`src/rtl/seg7_scan_decoder.sv`:
```
// seg7_scan_decoder: watches a multiplexed active-low seven-segment bus and
// recovers the hex value shown on each digit. A sample must be seen unchanged
// and with exactly one digit selected STABLE times in a row before it is
// committed; each steady run commits once.
module seg7_scan_decoder #(
  parameter int NDIG   = 4,
  parameter int STABLE = 3
) (
  input  logic              clk,
  input  logic              reset,
  input  logic [6:0]        seg_n,
  input  logic [NDIG-1:0]   dig_n,
  input  logic              err_clr,
  output logic [4*NDIG-1:0] digits,
  output logic [NDIG-1:0]   valid,
  output logic [NDIG-1:0]   blank,
  output logic              upd,
  output logic [2:0]        upd_idx,
  output logic              err,
  output logic [2:0]        err_idx
);

  localparam int CW = $clog2(STABLE + 1);
  localparam logic [CW-1:0] CNT_MAX = CW'(STABLE);

  // capture register (s) and the sample before it (p)
  logic [6:0]      seg_s_reg, seg_p_reg;
  logic [NDIG-1:0] dig_s_reg, dig_p_reg;
  logic            s_vld_reg;

  // run tracking
  logic [CW-1:0]   cnt_reg, cnt_next;
  logic            done_reg, done_next;
  logic            done_eff;
  logic            s_legal, s_same, commit;

  // selected digit and glyph decode of the captured sample
  logic [2:0]      sel_idx;
  logic            glyph_ok, glyph_blk;
  logic [3:0]      glyph_val;

  // commit-side registers
  logic            upd_reg;
  logic [2:0]      upd_idx_reg;
  logic            err_reg;
  logic [2:0]      err_idx_reg;

  // Register the pins every edge; s_vld_reg masks the cleared value after reset.
  always_ff @(posedge clk) begin
    if (reset) begin
      seg_s_reg <= '0;
      dig_s_reg <= '0;
      seg_p_reg <= '0;
      dig_p_reg <= '0;
      s_vld_reg <= 1'b0;
    end else begin
      seg_p_reg <= seg_s_reg;
      dig_p_reg <= dig_s_reg;
      seg_s_reg <= seg_n;
      dig_s_reg <= dig_n;
      s_vld_reg <= 1'b1;
    end
  end

  // Run counter next state and commit decision for the captured sample.
  always_comb begin
    s_legal   = s_vld_reg && $onehot(~dig_s_reg);
    s_same    = (seg_s_reg == seg_p_reg) && (dig_s_reg == dig_p_reg);
    cnt_next  = '0;
    done_eff  = 1'b0;
    if (s_legal) begin
      if (s_same) begin
        cnt_next = (cnt_reg == CNT_MAX) ? cnt_reg : cnt_reg + 1'b1;
        done_eff = done_reg;
      end else begin
        cnt_next = CW'(1);
      end
    end
    commit    = s_legal && (cnt_next == CNT_MAX) && !done_eff;
    done_next = commit ? 1'b1 : done_eff;
  end

  // Run counter and commit-once flag.
  always_ff @(posedge clk) begin
    if (reset) begin
      cnt_reg  <= '0;
      done_reg <= 1'b0;
    end else begin
      cnt_reg  <= cnt_next;
      done_reg <= done_next;
    end
  end

  // Index of the single active-low digit select in the captured sample.
  always_comb begin
    sel_idx = 3'd0;
    for (int i = 0; i < NDIG; i++) begin
      if (!dig_s_reg[i]) sel_idx = 3'(i);
    end
  end

  // Glyph lookup: hex value, all-off blank, or not a glyph.
  always_comb begin
    glyph_ok  = 1'b1;
    glyph_blk = 1'b0;
    glyph_val = 4'h0;
    case (seg_s_reg)
      7'h40: glyph_val = 4'h0;
      7'h79: glyph_val = 4'h1;
      7'h24: glyph_val = 4'h2;
      7'h30: glyph_val = 4'h3;
      7'h19: glyph_val = 4'h4;
      7'h12: glyph_val = 4'h5;
      7'h02: glyph_val = 4'h6;
      7'h78: glyph_val = 4'h7;
      7'h00: glyph_val = 4'h8;
      7'h10: glyph_val = 4'h9;
      7'h08: glyph_val = 4'hA;
      7'h03: glyph_val = 4'hB;
      7'h46: glyph_val = 4'hC;
      7'h21: glyph_val = 4'hD;
      7'h06: glyph_val = 4'hE;
      7'h0E: glyph_val = 4'hF;
      7'h7F: begin
        glyph_ok  = 1'b0;
        glyph_blk = 1'b1;
      end
      default: glyph_ok = 1'b0;
    endcase
  end

  // Commit pulse, its index, and the sticky error (a new error beats err_clr).
  always_ff @(posedge clk) begin
    if (reset) begin
      upd_reg     <= 1'b0;
      upd_idx_reg <= 3'd0;
      err_reg     <= 1'b0;
      err_idx_reg <= 3'd0;
    end else begin
      upd_reg     <= commit;
      upd_idx_reg <= commit ? sel_idx : 3'd0;
      if (commit && !glyph_ok && !glyph_blk) begin
        err_reg     <= 1'b1;
        err_idx_reg <= sel_idx;
      end else if (err_clr) begin
        err_reg     <= 1'b0;
        err_idx_reg <= 3'd0;
      end
    end
  end

  // Per-digit result registers, updated only when a commit targets that digit.
  for (genvar gi = 0; gi < NDIG; gi++) begin : g_dig
    logic [3:0] val_reg;
    logic       vld_reg;
    logic       blk_reg;

    // Hold the last decoded value; valid/blank reflect the latest commit.
    always_ff @(posedge clk) begin
      if (reset) begin
        val_reg <= 4'h0;
        vld_reg <= 1'b0;
        blk_reg <= 1'b0;
      end else if (commit && (sel_idx == 3'(gi))) begin
        if (glyph_ok) begin
          val_reg <= glyph_val;
          vld_reg <= 1'b1;
          blk_reg <= 1'b0;
        end else begin
          vld_reg <= 1'b0;
          blk_reg <= glyph_blk;
        end
      end
    end

    assign digits[4*gi +: 4] = val_reg;
    assign valid[gi]         = vld_reg;
    assign blank[gi]         = blk_reg;
  end

  assign upd     = upd_reg;
  assign upd_idx = upd_idx_reg;
  assign err     = err_reg;
  assign err_idx = err_idx_reg;

endmodule

```
`config.mk`:
```
export PLATFORM = ihp-sg13g2
export DESIGN_NAME = seg7_scan_decoder
export DESIGN_NICKNAME = d
export VERILOG_FILES = /design/src/rtl/seg7_scan_decoder.sv
export SDC_FILE = /design/constraint.sdc
export NUM_CORES = 1
export LEC_CHECK = 0
export ABC_AREA = 1
export BUFFER_PORTS_ARGS = -buffer_cell sg13g2_buf_2
export CAP_MARGIN = 20
export CORE_MARGIN = 22
export CORE_UTILIZATION = 56
export CTS_CLUSTER_DIAMETER = 80
export DETAILED_ROUTE_END_ITERATION = 8
export GPL_TIMING_DRIVEN = 1
export PLACE_DENSITY_LB_ADDON = 0.15
export SKIP_CTS_REPAIR_TIMING = 1
export SYNTH_ARGS = -nofsm -noshare
export SYNTH_HDL_FRONTEND = slang
export SYNTH_SLANG_ARGS = --single-unit
```
`constraint.sdc`:
```
create_clock -name clk -period 1.75 [get_ports clk]
set_input_delay 0.0875 -clock clk [delete_from_list [all_inputs] [get_ports clk]]
set_output_delay 0.0875 -clock clk [all_outputs]
set_load 0.005 [all_outputs]
```
## After elaboration in Yosys (flattened, before gate mapping)

Index checks and enable logic that the tools add are counted.

- Register bits after elaboration: 58
- Input port bits: 14
- Word-level logic and storage cells: 94

- $add $sub $neg: 4
- Eq/ne operators: 24
- Multiplexer cells: 19
- Bitwise gates (word level): 2
- Reductions and logical operators: 22

Operator list:

| operator | number |
|---|---|
| $pmux 4 s15 | 1 |
| $eq 7x7->1 const B | 5 |
| $eq 7x5->1 const B | 3 |
| $eq 7x6->1 const B | 3 |
| $reduce_or 16->1 | 1 |
| $eq 7x2->1 const B | 2 |
| $eq 7x4->1 const B | 2 |
| $mux 3 | 4 |
| $mux 1 | 11 |
| $logic_and 1x1->1 | 10 |
| $reduce_and 2->1 | 4 |
| $eq 7x3->1 const B | 1 |
| $eq 7x7->1 | 1 |
| $logic_not 7->1 | 1 |
| $eq 3x1->1 const B | 2 |
| $eq 3x2->1 const B | 2 |
| $mux 2 | 3 |
| $add 1x1->2 | 2 |
| $eq 2x2->1 const B | 2 |
| $eq 4x4->1 | 1 |
| $not 4->4 | 1 |
| $add 2x2->3 | 1 |
| $logic_not 1->1 | 3 |
| $logic_not 3->1 | 1 |
| 4 further kinds | 4 |

## Longest topological paths before layout

Gate-level depths: netlist of run 1.

- Depth in word-level cells: 12
- Gate-level depth with buffers: 12
- Gate-level depth less buffers: 12

## Least setup slack after synthesis of run 1

Ideal clock, no wire load.

- Path type: reg-to-reg
- From: reg dig_s_reg[3]
- To: reg g_dig[1].val_reg[0]
- Setup time: 119 ps
- Arrival time: 1,119 ps
- Data required time: 1,631 ps
- Setup slack: 512 ps
- Cell stages (with the launch flop): 13
- Path buffers: 1
- Clock period less this slack: 1,238 ps
- Cell sequence: dfrbpq_1 > xnor2_1 > nand2_1 > nor2_1 > nand2_1 > nor2b_2 > nand4_1 > buf_4 > nor2_2 > nand2_2 > inv_2 > nor2_1 > nor2_2

- Longest elaborated chain between the ends: 11
- Elaborated cells on any way between the ends: 19

RTL lines:

| element | RTL line | RTL |
|---|---|---|
| from (decl) | 28 | `logic [NDIG-1:0] dig_s_reg, dig_p_reg;` |
| from (signal assigned) | 60 | `dig_s_reg <= dig_n;` |
| $not 4->4 | 67 | `s_legal = s_vld_reg && $onehot(~dig_s_reg);` |
| $add 1x1->2 (implied by the code) | 67 |  |
| $add 2x2->3 (implied by the code) | 67 |  |
| $eq 3x1->1 | 67 |  |
| $logic_and 1x1->1 | 67 |  |
| $mux 2 | 71 | `if (s_legal) begin` |
| $eq 2x2->1 | 79 | `commit = s_legal && (cnt_next == CNT_MAX) && !done_eff;` |
| $logic_and 1x1->1 (2 in a row) | 79 |  |
| $logic_and 1x1->1 * | 164 | `end else if (commit && (sel_idx == 3'(gi))) begin` |
| $reduce_and 2->1 (no source line) * | - |  |
| to (signal assigned) | 166 | `val_reg <= glyph_val;` |
| to (decl) | 154 | `logic [3:0] val_reg;` |

Every way passes the cells marked *; elsewhere a longest branch is shown, timed or not.
A chain may end at the register's enable or synchronous reset.

## Worst setup path in the final report of run 1

- From: reg dig_s_reg[3]
- To: reg err_idx_reg[0], in the netlist err_idx[0]

- Longest elaborated chain between the ends: 12
- Elaborated cells on any way between the ends: 20

RTL lines:

| element | RTL line | RTL |
|---|---|---|
| $not 4->4 | 67 |  |
| $add 1x1->2 (implied by the code) | 67 |  |
| $add 2x2->3 (implied by the code) | 67 |  |
| $eq 3x1->1 | 67 |  |
| $logic_and 1x1->1 | 67 |  |
| $mux 2 | 71 |  |
| $eq 2x2->1 | 79 |  |
| $logic_and 1x1->1 (2 in a row) | 79 |  |
| $logic_and 1x1->1 (2 in a row) | 142 | `if (commit && !glyph_ok && !glyph_blk) begin` |
| $mux 3 / $reduce_bool 2->1 (equally long branches) | - |  |
| to (signal assigned) | 144 | `err_idx_reg <= sel_idx;` |
| to (decl) | 46 | `logic [2:0] err_idx_reg;` |

Several ways; a longest one is shown, not always the timed one.

==> out/metrics.csv, run 1 <==
metric,value,unit
CP Class,reg2reg,
setup TNS,0,ps
IO Count,46,
fill count,425,
WL Metal4,156,µm
final worst-path cycle share,0.887,
CTS tree,built,
Chip Height,138,µm
Largest register FFs,16,
chip width,138,µm
clock slew at reported path FFs,50,ps
Max Slew Vio Count,0,
DP HPWL,6640,µm
Cell Pwr Density,390,nW/µm²
core area,8530,µm²
gr ovfl total,0,
share of layout cells above drive strength 1,0.186,
Max Cap Viol,0,
max-fanout violation count,0,
Vias,2128,
Hold Path Class,in2reg,
DRC viols,0,
Routed Metal3 length,3430,µm
maximum VDD drop,3.18,mV
clk sinks,56,
"Seq/Total Area, Yosys",0.550,
GP Congestion,0.502,
min setup slack post-route,198,ps
Post-Syn Area,4990,µm²
Skew-Pair Late Insertion Delay,230,ps
worst slack at placement,226,ps
Final ANT Viol Nets,0,
placed instance area,5720,µm²
diode count,0,
final hold violation count,0,
"delay-heaviest family, CP",simple AND/OR/NAND/NOR gates,
"Primary FF master, synth",dfrbpq_1,
final core utilization,0.706,
worst path cell trace,nand2_1 -> inv_2 -> o21ai_1 -> a21oi_1 -> nand4_1 -> buf_1 -> buf_1 -> nor2_2 -> nand2_1 -> nor2b_1 -> nor2b_1,
#FFs+latches synth,56,
Layout area overhead,20.8,%
Worst Path Arrival,1660,ps
number of global-route vias before repair,2151,
PortBufs,43,
Total Wirelength,8230,µm
CTS Buf Count,9,
Starting Density,0.584,
Ys Warns,1,
final instance area,6030,µm²
CP Buf/Inv Count,3,
initial antenna violation count,0,
DR WL/cell,18.9,µm
largest net degree at the start of global routing,9,
post-layout min period,1550,ps
H-tree levels,3,
CP endpoint kind,register,
Detailed Routing Iterations Pass 1,4,
CP peak stage delay,290,ps
first-pass GRT wire length,12900,µm
post-DR vias/cell,4.89,
Slew HR,0.812,
Worst Path Max Fanout,8,
worst slew pin tran,470,ps
CP max-delay cell,dfrbpq_1,
Required @ worst endpoint,1860,ps
DIE AREA,19100,µm²
Post-Syn Instances,322,
outcome,"finished, final reports clean",
wire length on Metal2,4650,µm
DR iter-0 viols,106,
Unique masters post-synth,25,
Tapcell Cnt,0,
nets,451,
clk root buf,buf_4,
final-report setup violation count,0,
Avg Inst Size Synth,15.5,µm²
total global-route track usage,0.0598,
Pleak,183,nW
Max Fclk,644,MHz
Rows,24,
startpoint types,register,
skew final,7.24,ps
Max clock buf depth,2,
RSZ-0062 raised after global routing,false,
==> placed cells by master, fill, tap and decap left out, types with 9 or more instances in the layout <==
| cell type | Yosys | final |
|---|---|---|
| dfrbpq_1 | 56 | 56 |
| tiehi | 1 | 56 |
| nand2_1 | 53 | 53 |
| nor2_1 | 47 | 47 |
| buf_2 | 0 | 43 |
| inv_1 | 26 | 26 |
| nand3_1 | 19 | 19 |
| nor2b_1 | 18 | 18 |
| a21oi_1 | 17 | 17 |
| nor2_2 | 17 | 17 |
| xnor2_1 | 12 | 12 |
| buf_1 | 16 | 12 |
| dlygate4sd3_1 | 0 | 11 |
| o21ai_1 | 9 | 9 |
| buf_4 | 1 | 9 |
==> cell usage after synthesis, types with 5 or more instances <==
| master | n | area share |
|---|---|---|
| nand2_1 | 53 | 0.077 |
| nand3_1 | 19 | 0.035 |
| inv_1 | 26 | 0.028 |
| nor2_1 | 47 | 0.068 |
| buf_1 | 16 | 0.023 |
| xnor2_1 | 12 | 0.035 |
| dfrbpq_1 | 56 | 0.55 |
| inv_2 | 5 | 0.0073 |
| nor2b_1 | 18 | 0.033 |
| o21ai_1 | 9 | 0.016 |
| nor3_1 | 6 | 0.011 |
| nor2_2 | 17 | 0.037 |
| nand2_2 | 6 | 0.013 |
| a21oi_1 | 17 | 0.031 |
==> path summary, 6_finish.rpt <==
| kind | start | to | slack [ps] | cells after the start |
|---|---|---|---|---|
| max reg2reg | dig_s_reg[3] | err_idx[0] | 200 | 11 |
| min | reset | s_vld_reg | 20 | 2 |
| min reg2reg | cnt_reg[0] | cnt_reg[1] | 300 | 2 |
| max | dig_s_reg[3] | err_idx[0] | 200 | 11 |
==> logic make-up (layout without fill, tap and decap cells) <==
family | count (synthesis) | in the layout | synth area share
and+or+nand+nor | 176 | 176 | 0.295
AOI/OAI and AO/OA | 26 | 26 | 0.0473
DFF | 56 | 56 | 0.550
xor gates and xnor gates | 13 | 13 | 0.0378
other | 2 | 58 | 0.00291
buffers and inverters | 49 | 106 | 0.0666
==> stage by stage <==
step | instances | hold WS [ps] | total power [mW]
2_1_floorplan | 378 | 178 | 1.89
3_3_place_gp | 415 | 240 | 1.91
4_1_cts | 424 | -11.0 | 2.35
3_5_place_dp | 415 | 242 | 1.92
5_1_grt | 435 | 3.00 | 2.43
6_report | 435 | 21.2 | 2.35
==> metal layers <==
metal	vias to the layer above	part of all wire	global-route usage
Metal1	1208	-	-
Metal2	888	0.56	0.157
Metal3	32	0.42	0.0901
Metal4	0	0.019	0
Metal5	-	0	0
==> report_power, final <==
group / internal (mW) / switching, mW
clock: 0.190 / 0.251
sequential: 1.75 / 0.0144
combinational: 0.0604 / 0.0872
total: 2.00 / 0.353
==> cell type report <==
cell class	instances	area (µm²)	area share
Sequential cell	56	2740	0.455
Timing Repair Buffer	66	657	0.109
Inverter	31	178	0.0295
Multi-Input combinational cell	215	1900	0.315
Clock buffer	9	131	0.0217
Tie cell	58	421	0.0698
Power figures use the tool's default switching activity.
==> run 2, diff against run 1 <==
--- a/config.mk
+++ b/config.mk
@@ -5,11 +5,10 @@
 export SDC_FILE = /design/constraint.sdc
 export NUM_CORES = 1
 export LEC_CHECK = 0
-export ABC_AREA = 1
 export BUFFER_PORTS_ARGS = -buffer_cell sg13g2_buf_2
 export CAP_MARGIN = 20
 export CORE_MARGIN = 22
-export CORE_UTILIZATION = 56
+export CORE_UTILIZATION = 57
 export CTS_CLUSTER_DIAMETER = 80
 export DETAILED_ROUTE_END_ITERATION = 8
 export GPL_TIMING_DRIVEN = 1
==> run 2 against run 1 <==
  * Worst hold slack improved by 31 ps
  * Synthesized cell count decreased by 12%
  * Critical path type unchanged
  * Final area rose by 1.8%
  * Largest power group unchanged
  * Critical path depth down 3
  * Power rose by 0.66%
==> out/metrics.csv, run 2 <==
metric,value,unit,change
DRC viols,0,,unchanged
Synth area leader,dfrbpq_1,,unchanged
worst slew pin tran,368,ps,was 470 ps
Max clock buf depth,2,,unchanged
worst hold margin,52.0,ps,was 21.2 ps
DR WL/cell,21.4,µm,was 18.9 µm
Layout area overhead,20.9,%,was 20.8%
top-count cell post-synth,dfrbpq_1,,unchanged
DP HPWL,6830,µm,was 6640 µm
Unique masters post-synth,34,,was 25
final hold violation count,0,,unchanged
RSZ-0062 raised after global routing,false,,unchanged
Detailed Routing Iterations Pass 1,4,,unchanged
"Seq/Total Area, Yosys",0.541,,was 0.550
core area,8530,µm²,unchanged
share of layout cells above drive strength 1,0.157,,was 0.186
total global-route track usage,0.0621,,was 0.0598
min setup slack post-route,132,ps,was 198 ps
final worst-path cycle share,0.925,,was 0.887
Tapcell Cnt,0,,unchanged
DIE AREA,19100,µm²,about the same
maximum VDD drop,2.25,mV,was 3.18 mV
Final ANT Viol Nets,0,,unchanged
initial antenna violation count,0,,unchanged
Routed Metal3 length,3620,µm,was 3430 µm
first-pass GRT wire length,13300,µm,was 12900 µm
number of global-route vias before repair,2116,,was 2151
chip width,138,µm,about the same
placed cells,381,,was 415
"Primary FF master, synth",dfrbpq_1,,unchanged
WL Metal4,145,µm,was 156 µm
final-report setup violation count,0,,unchanged
outcome,"finished, final reports clean",,unchanged
largest net degree at the start of global routing,9,,unchanged
nets,417,,was 451
Starting Density,0.595,,was 0.584
Avg Inst Size Synth,18.0,µm²,was 15.5 µm²
Pleak,177,nW,was 183 nW
Slew HR,0.853,,was 0.812
setup TNS,0,ps,unchanged
placed instance area,5820,µm²,was 5720 µm²
final core utilization,0.719,,was 0.706
CP Class,reg2reg,,unchanged
clock slew at reported path FFs,50,ps,about the same
GP Congestion,0.516,,was 0.502
#FFs+latches synth,56,,unchanged
Skew-Pair Late Insertion Delay,240,ps,was 230 ps
final cell count without fillers,401,,was 435
IO Count,46,,unchanged
Max Slew Vio Count,0,,unchanged
Required @ worst endpoint,1870,ps,was 1860 ps
gr ovfl total,0,,unchanged
Post-Syn Area,5070,µm²,was 4990 µm²
diode count,0,,unchanged
Max Cap Viol,0,,unchanged
fill count,414,,was 425
Rows,24,,unchanged
startpoint types,register,,unchanged
CTS Buf Count,9,,unchanged
most frequent cells after synthesis,"56 x dfrbpq_1, 38 x nor2b_1, 26 x nor2_1",,"was 56 x dfrbpq_1, 53 x nand2_1, 47 x nor2_1"
post-layout min period,1620,ps,was 1550 ps
Max Fclk,618,MHz,was 644 MHz
Cell Pwr Density,386,nW/µm²,was 390 nW/µm²
Total Wirelength,8590,µm,was 8230 µm
final instance area,6130,µm²,was 6030 µm²
Ys Warns,1,,unchanged
Hold Path Class,in2reg,,unchanged
top post-synthesis cells by area,"dfrbpq_1 54%, nor2b_1 6.8%, mux2_1 6.1%",,"was dfrbpq_1 55%, nand2_1 7.7%, nor2_1 6.8%"
Worst Path Arrival,1740,ps,was 1660 ps
Largest register FFs,16,,unchanged
clk root buf,buf_4,,unchanged
Worst Path Max Fanout,8,,unchanged
skew final,7.96,ps,was 7.24 ps
DR iter-0 viols,78,,was 106
H-tree levels,3,,unchanged
post-DR vias/cell,5.31,,was 4.89
share of the synthesized area in the top cell type,0.541,,was 0.550
max-fanout violation count,0,,unchanged
Chip Height,138,µm,about the same
"commonest cells after routing, fill and taps aside","56 x dfrbpq_1, 56 x tiehi, 43 x buf_2",,"was 56 x dfrbpq_1, 56 x tiehi, 53 x nand2_1"
wire length on Metal2,4820,µm,was 4650 µm
CP endpoint kind,register,,unchanged
Total Power,2.37,mW,was 2.35 mW
PortBufs,43,,unchanged
Vias,2128,,unchanged
clk sinks,56,,unchanged
Post-Syn Instances,282,,was 322
worst slack at placement,161,ps,was 226 ps
CTS tree,built,,unchanged
run 2: cell count changes after synthesis, moves of 12 or more:
cell     before  now
nor2_2       17    0
nor2_1       47   26
nand2_1      53   13
inv_1        26   14
nand3_1      19    5
mux2_1        0   17
nor2b_1      18   38
run 2: path summary, 6_finish.rpt:
path | slack, ps | depth (start not counted) | endpoint | from
worst min register to register | 310 | 2 | cnt_reg[1] | cnt_reg[0]
worst min-delay path | 50 | 2 | g_dig[3].vld_reg | reset
worst max-delay path | 130 | 8 | g_dig[3].val_reg[0] | seg_s_reg[3]
worst max register to register | 130 | 8 | g_dig[3].val_reg[0] | seg_s_reg[3]
run 2: cells by family after synthesis:
group,after synthesis,share of synthesized area
muxes,18,0.0647
DFF,56,0.541
and+or+nand+nor,126,0.237
other,2,0.00286
AOI/OAI and AO/OA,31,0.0618
xor gates and xnor gates,13,0.0372
buffers and inverters,36,0.0558
run 2: area by class of cell:
| class | count | area, µm² | area share |
|---|---|---|---|
| clock buffers | 9 | 131 | 0.0213 |
| inverters | 14 | 76.2 | 0.0124 |
| multi-input cells | 188 | 2030 | 0.332 |
| flip-flops and latches | 56 | 2740 | 0.447 |
| tie cells | 58 | 421 | 0.0686 |
| repair buffers | 76 | 729 | 0.119 |
run 2: report_power, final:
| part | internal (mW) | switching, mW |
|---|---|---|
| Combinational | 0.0669 | 0.0865 |
| Sequential | 1.75 | 0.0176 |
| Clock | 0.190 | 0.258 |
run 2: critical path: stages, from the launching register on:
cell,delay (ps)
dfrbpq_1,240
buf_1,140
nor2_1,180
nand4_1,190
nand3_1,120
or4_1,150
buf_1,190
nand2_2,120
mux2_1,160
run 2: metal layers:
layer   share of wire  up-vias  track usage
Metal1              -     1159            -
Metal3           0.42       30       0.0943
Metal2           0.56      937        0.162
Metal4          0.017        2            0
Metal5        0.00058        -            0
==> run 3, diff against run 2 <==
--- a/config.mk
+++ b/config.mk
@@ -7,7 +7,6 @@
 export LEC_CHECK = 0
 export BUFFER_PORTS_ARGS = -buffer_cell sg13g2_buf_2
 export CAP_MARGIN = 20
-export CORE_MARGIN = 22
 export CORE_UTILIZATION = 57
 export CTS_CLUSTER_DIAMETER = 80
 export DETAILED_ROUTE_END_ITERATION = 8
==> constraint.sdc (replaced) <==
create_clock -name clk -period 1.6 [get_ports clk]
set_input_delay 0.08 -clock clk [delete_from_list [all_inputs] [get_ports clk]]
set_output_delay 0.08 -clock clk [all_outputs]
set_load 0.005 [all_outputs]
==> run 3 against run 2 <==
  * Register-to-register slack worse by 30 ps
  * Worst hold slack lost 28 ps
  * Maximum frequency increased by 8.4%
  * Routed wire length grew 0.71%
  * Critical path depth unchanged
  * Flip-flop and latch count is the same
  * Sequential power grew 10%
  * Final cell count increased by 1.2%
  * Critical endpoint is now err
  * Largest power group unchanged
==> out/metrics.csv, run 3 (same netlist as run 2, synthesis figures left out) <==
metric,value,unit,change
outcome,"finished, final reports clean",,unchanged
maximum VDD drop,2.85,mV,was 2.25 mV
CP Buf/Inv Count,2,,unchanged
CTS Buf Count,9,,unchanged
"commonest cells after routing, fill and taps aside","56 x tiehi, 49 x dfrbpq_1, 44 x buf_2",,"was 56 x dfrbpq_1, 56 x tiehi, 43 x buf_2"
max-fanout violation count,0,,unchanged
worst slew pin tran,292,ps,was 368 ps
CTS tree,built,,unchanged
worst hold margin,24.3,ps,was 52.0 ps
Chip Height,129,µm,was 138 µm
IO Count,46,,unchanged
initial antenna violation count,0,,unchanged
DIE AREA,16700,µm²,was 19100 µm²
DRC viols,0,,unchanged
gr ovfl total,0,,unchanged
CP max-delay cell,or4_1,,was dfrbpq_1
DR iter-0 viols,92,,was 78
share of layout cells above drive strength 1,0.180,,was 0.157
GP Congestion,0.473,,was 0.516
Required @ worst endpoint,1710,ps,was 1870 ps
post-DR vias/cell,5.31,,about the same
worst path cell trace,buf_1 -> nand3b_1 -> a21o_1 -> a21oi_1 -> or4_1 -> nand3b_1 -> buf_1 -> a21oi_1,,was buf_1 -> nor2_1 -> nand4_1 -> nand3_1 -> or4_1 -> buf_1 -> nand2_2 -> mux2_1
Hold Path Class,in2reg,,unchanged
Slew HR,0.883,,was 0.853
Cell Pwr Density,418,nW/µm²,was 386 nW/µm²
worst slack at placement,39.3,ps,was 161 ps
Total Power,2.59,mW,was 2.37 mW
Max Cap Viol,0,,unchanged
startpoint types,register,,unchanged
DR WL/cell,21.3,µm,was 21.4 µm
Max Slew Vio Count,0,,unchanged
clk root buf,buf_4,,unchanged
largest net degree at the start of global routing,9,,unchanged
CP endpoint kind,register,,unchanged
"commonest non-fill, non-tap cell in the layout",tiehi,,
CP peak stage delay,260,ps,was 240 ps
diode count,0,,unchanged
DP HPWL,6580,µm,was 6830 µm
clock slew at reported path FFs,50,ps,about the same
final worst-path cycle share,0.933,,was 0.925
nets,422,,was 417
Max clock buf depth,2,,unchanged
Rows,24,,unchanged
H-tree levels,3,,unchanged
Max Fclk,670,MHz,was 618 MHz
Largest register FFs,16,,unchanged
PortBufs,43,,unchanged
final core utilization,0.726,,was 0.719
Skew-Pair Late Insertion Delay,240,ps,about the same
final-report setup violation count,0,,unchanged
Worst Path Max Fanout,8,,unchanged
Starting Density,0.595,,unchanged
post-layout min period,1490,ps,was 1620 ps
Vias,2154,,was 2128
chip width,129,µm,was 138 µm
"delay-heaviest family, CP",simple AND/OR/NAND/NOR gates,,unchanged
first-pass GRT wire length,13100,µm,was 13300 µm
Worst Path Arrival,1610,ps,was 1740 ps
min setup slack post-route,107,ps,was 132 ps
CP Class,reg2reg,,unchanged
total global-route track usage,0.0735,,was 0.0621
final hold violation count,0,,unchanged
skew final,4.17,ps,was 7.96 ps
clk sinks,56,,unchanged
Layout area overhead,22.1,%,was 20.9%
Tapcell Cnt,0,,unchanged
Final ANT Viol Nets,0,,unchanged
number of global-route vias before repair,2107,,was 2116
core area,8530,µm²,unchanged
Detailed Routing Iterations Pass 1,4,,unchanged
Total Wirelength,8650,µm,was 8590 µm
Pleak,176,nW,was 177 nW
-- run 3: cell count changes in the layout (fill, tap and decap cells not counted), sizes merged --
cell / previous run / this run
buf: 74 / 79
-- run 3: worst paths after layout --
check | to | slack, ps | cells past startpoint | from
max | err | 110 | 8 | seg_s_reg[3]
min reg2reg | cnt_reg[1] | 300 | 2 | cnt_reg[0]
min | seg_p_reg[0] | 20 | 2 | reset
max reg2reg | err | 110 | 8 | seg_s_reg[3]
-- run 3: routing by layer --
metal	vias to the layer above	GRT usage	wire length [µm]
Metal1	1172	-	-
Metal2	916	0.200	4920
Metal3	64	0.105	3420
Metal4	2	0	287
Metal5	-	0	13
-- run 3: worst register-to-register path, delay by kind of cell (launching register included) --
kind | cells | stage delay [ps]
flops | 1 | 230
simple gates | 3 | 600
compound gates | 3 | 260
buf+inv | 2 | 280
-- run 3: cell type report --
| cell class | instances | area (µm²) |
|---|---|---|
| flip-flops and latches | 56 | 2760 |
| fillers | 412 | 2340 |
| multi-input cells | 188 | 2040 |
| repair buffers | 81 | 767 |
| tie cells | 58 | 421 |
| clock buffers | 9 | 131 |
| inverters | 14 | 76.2 |
-- run 3: report_power, final --
group | internal, mW | switching, mW
registers | 1.92 | 0.0205
clock network | 0.207 | 0.278
logic | 0.0758 | 0.0956
total | 2.20 | 0.394
-- run 3: per-stage QoR --
step | TNS (ps) | std cells | area (µm²)
after floorplan | 0 | 338 | 5480
after global placement | 0 | 382 | 5830
after detailed placement | 0 | 382 | 5830
after CTS | 0 | 391 | 5960
after global routing | -16.9 | 406 | 6200
final | 0 | 406 | 6200
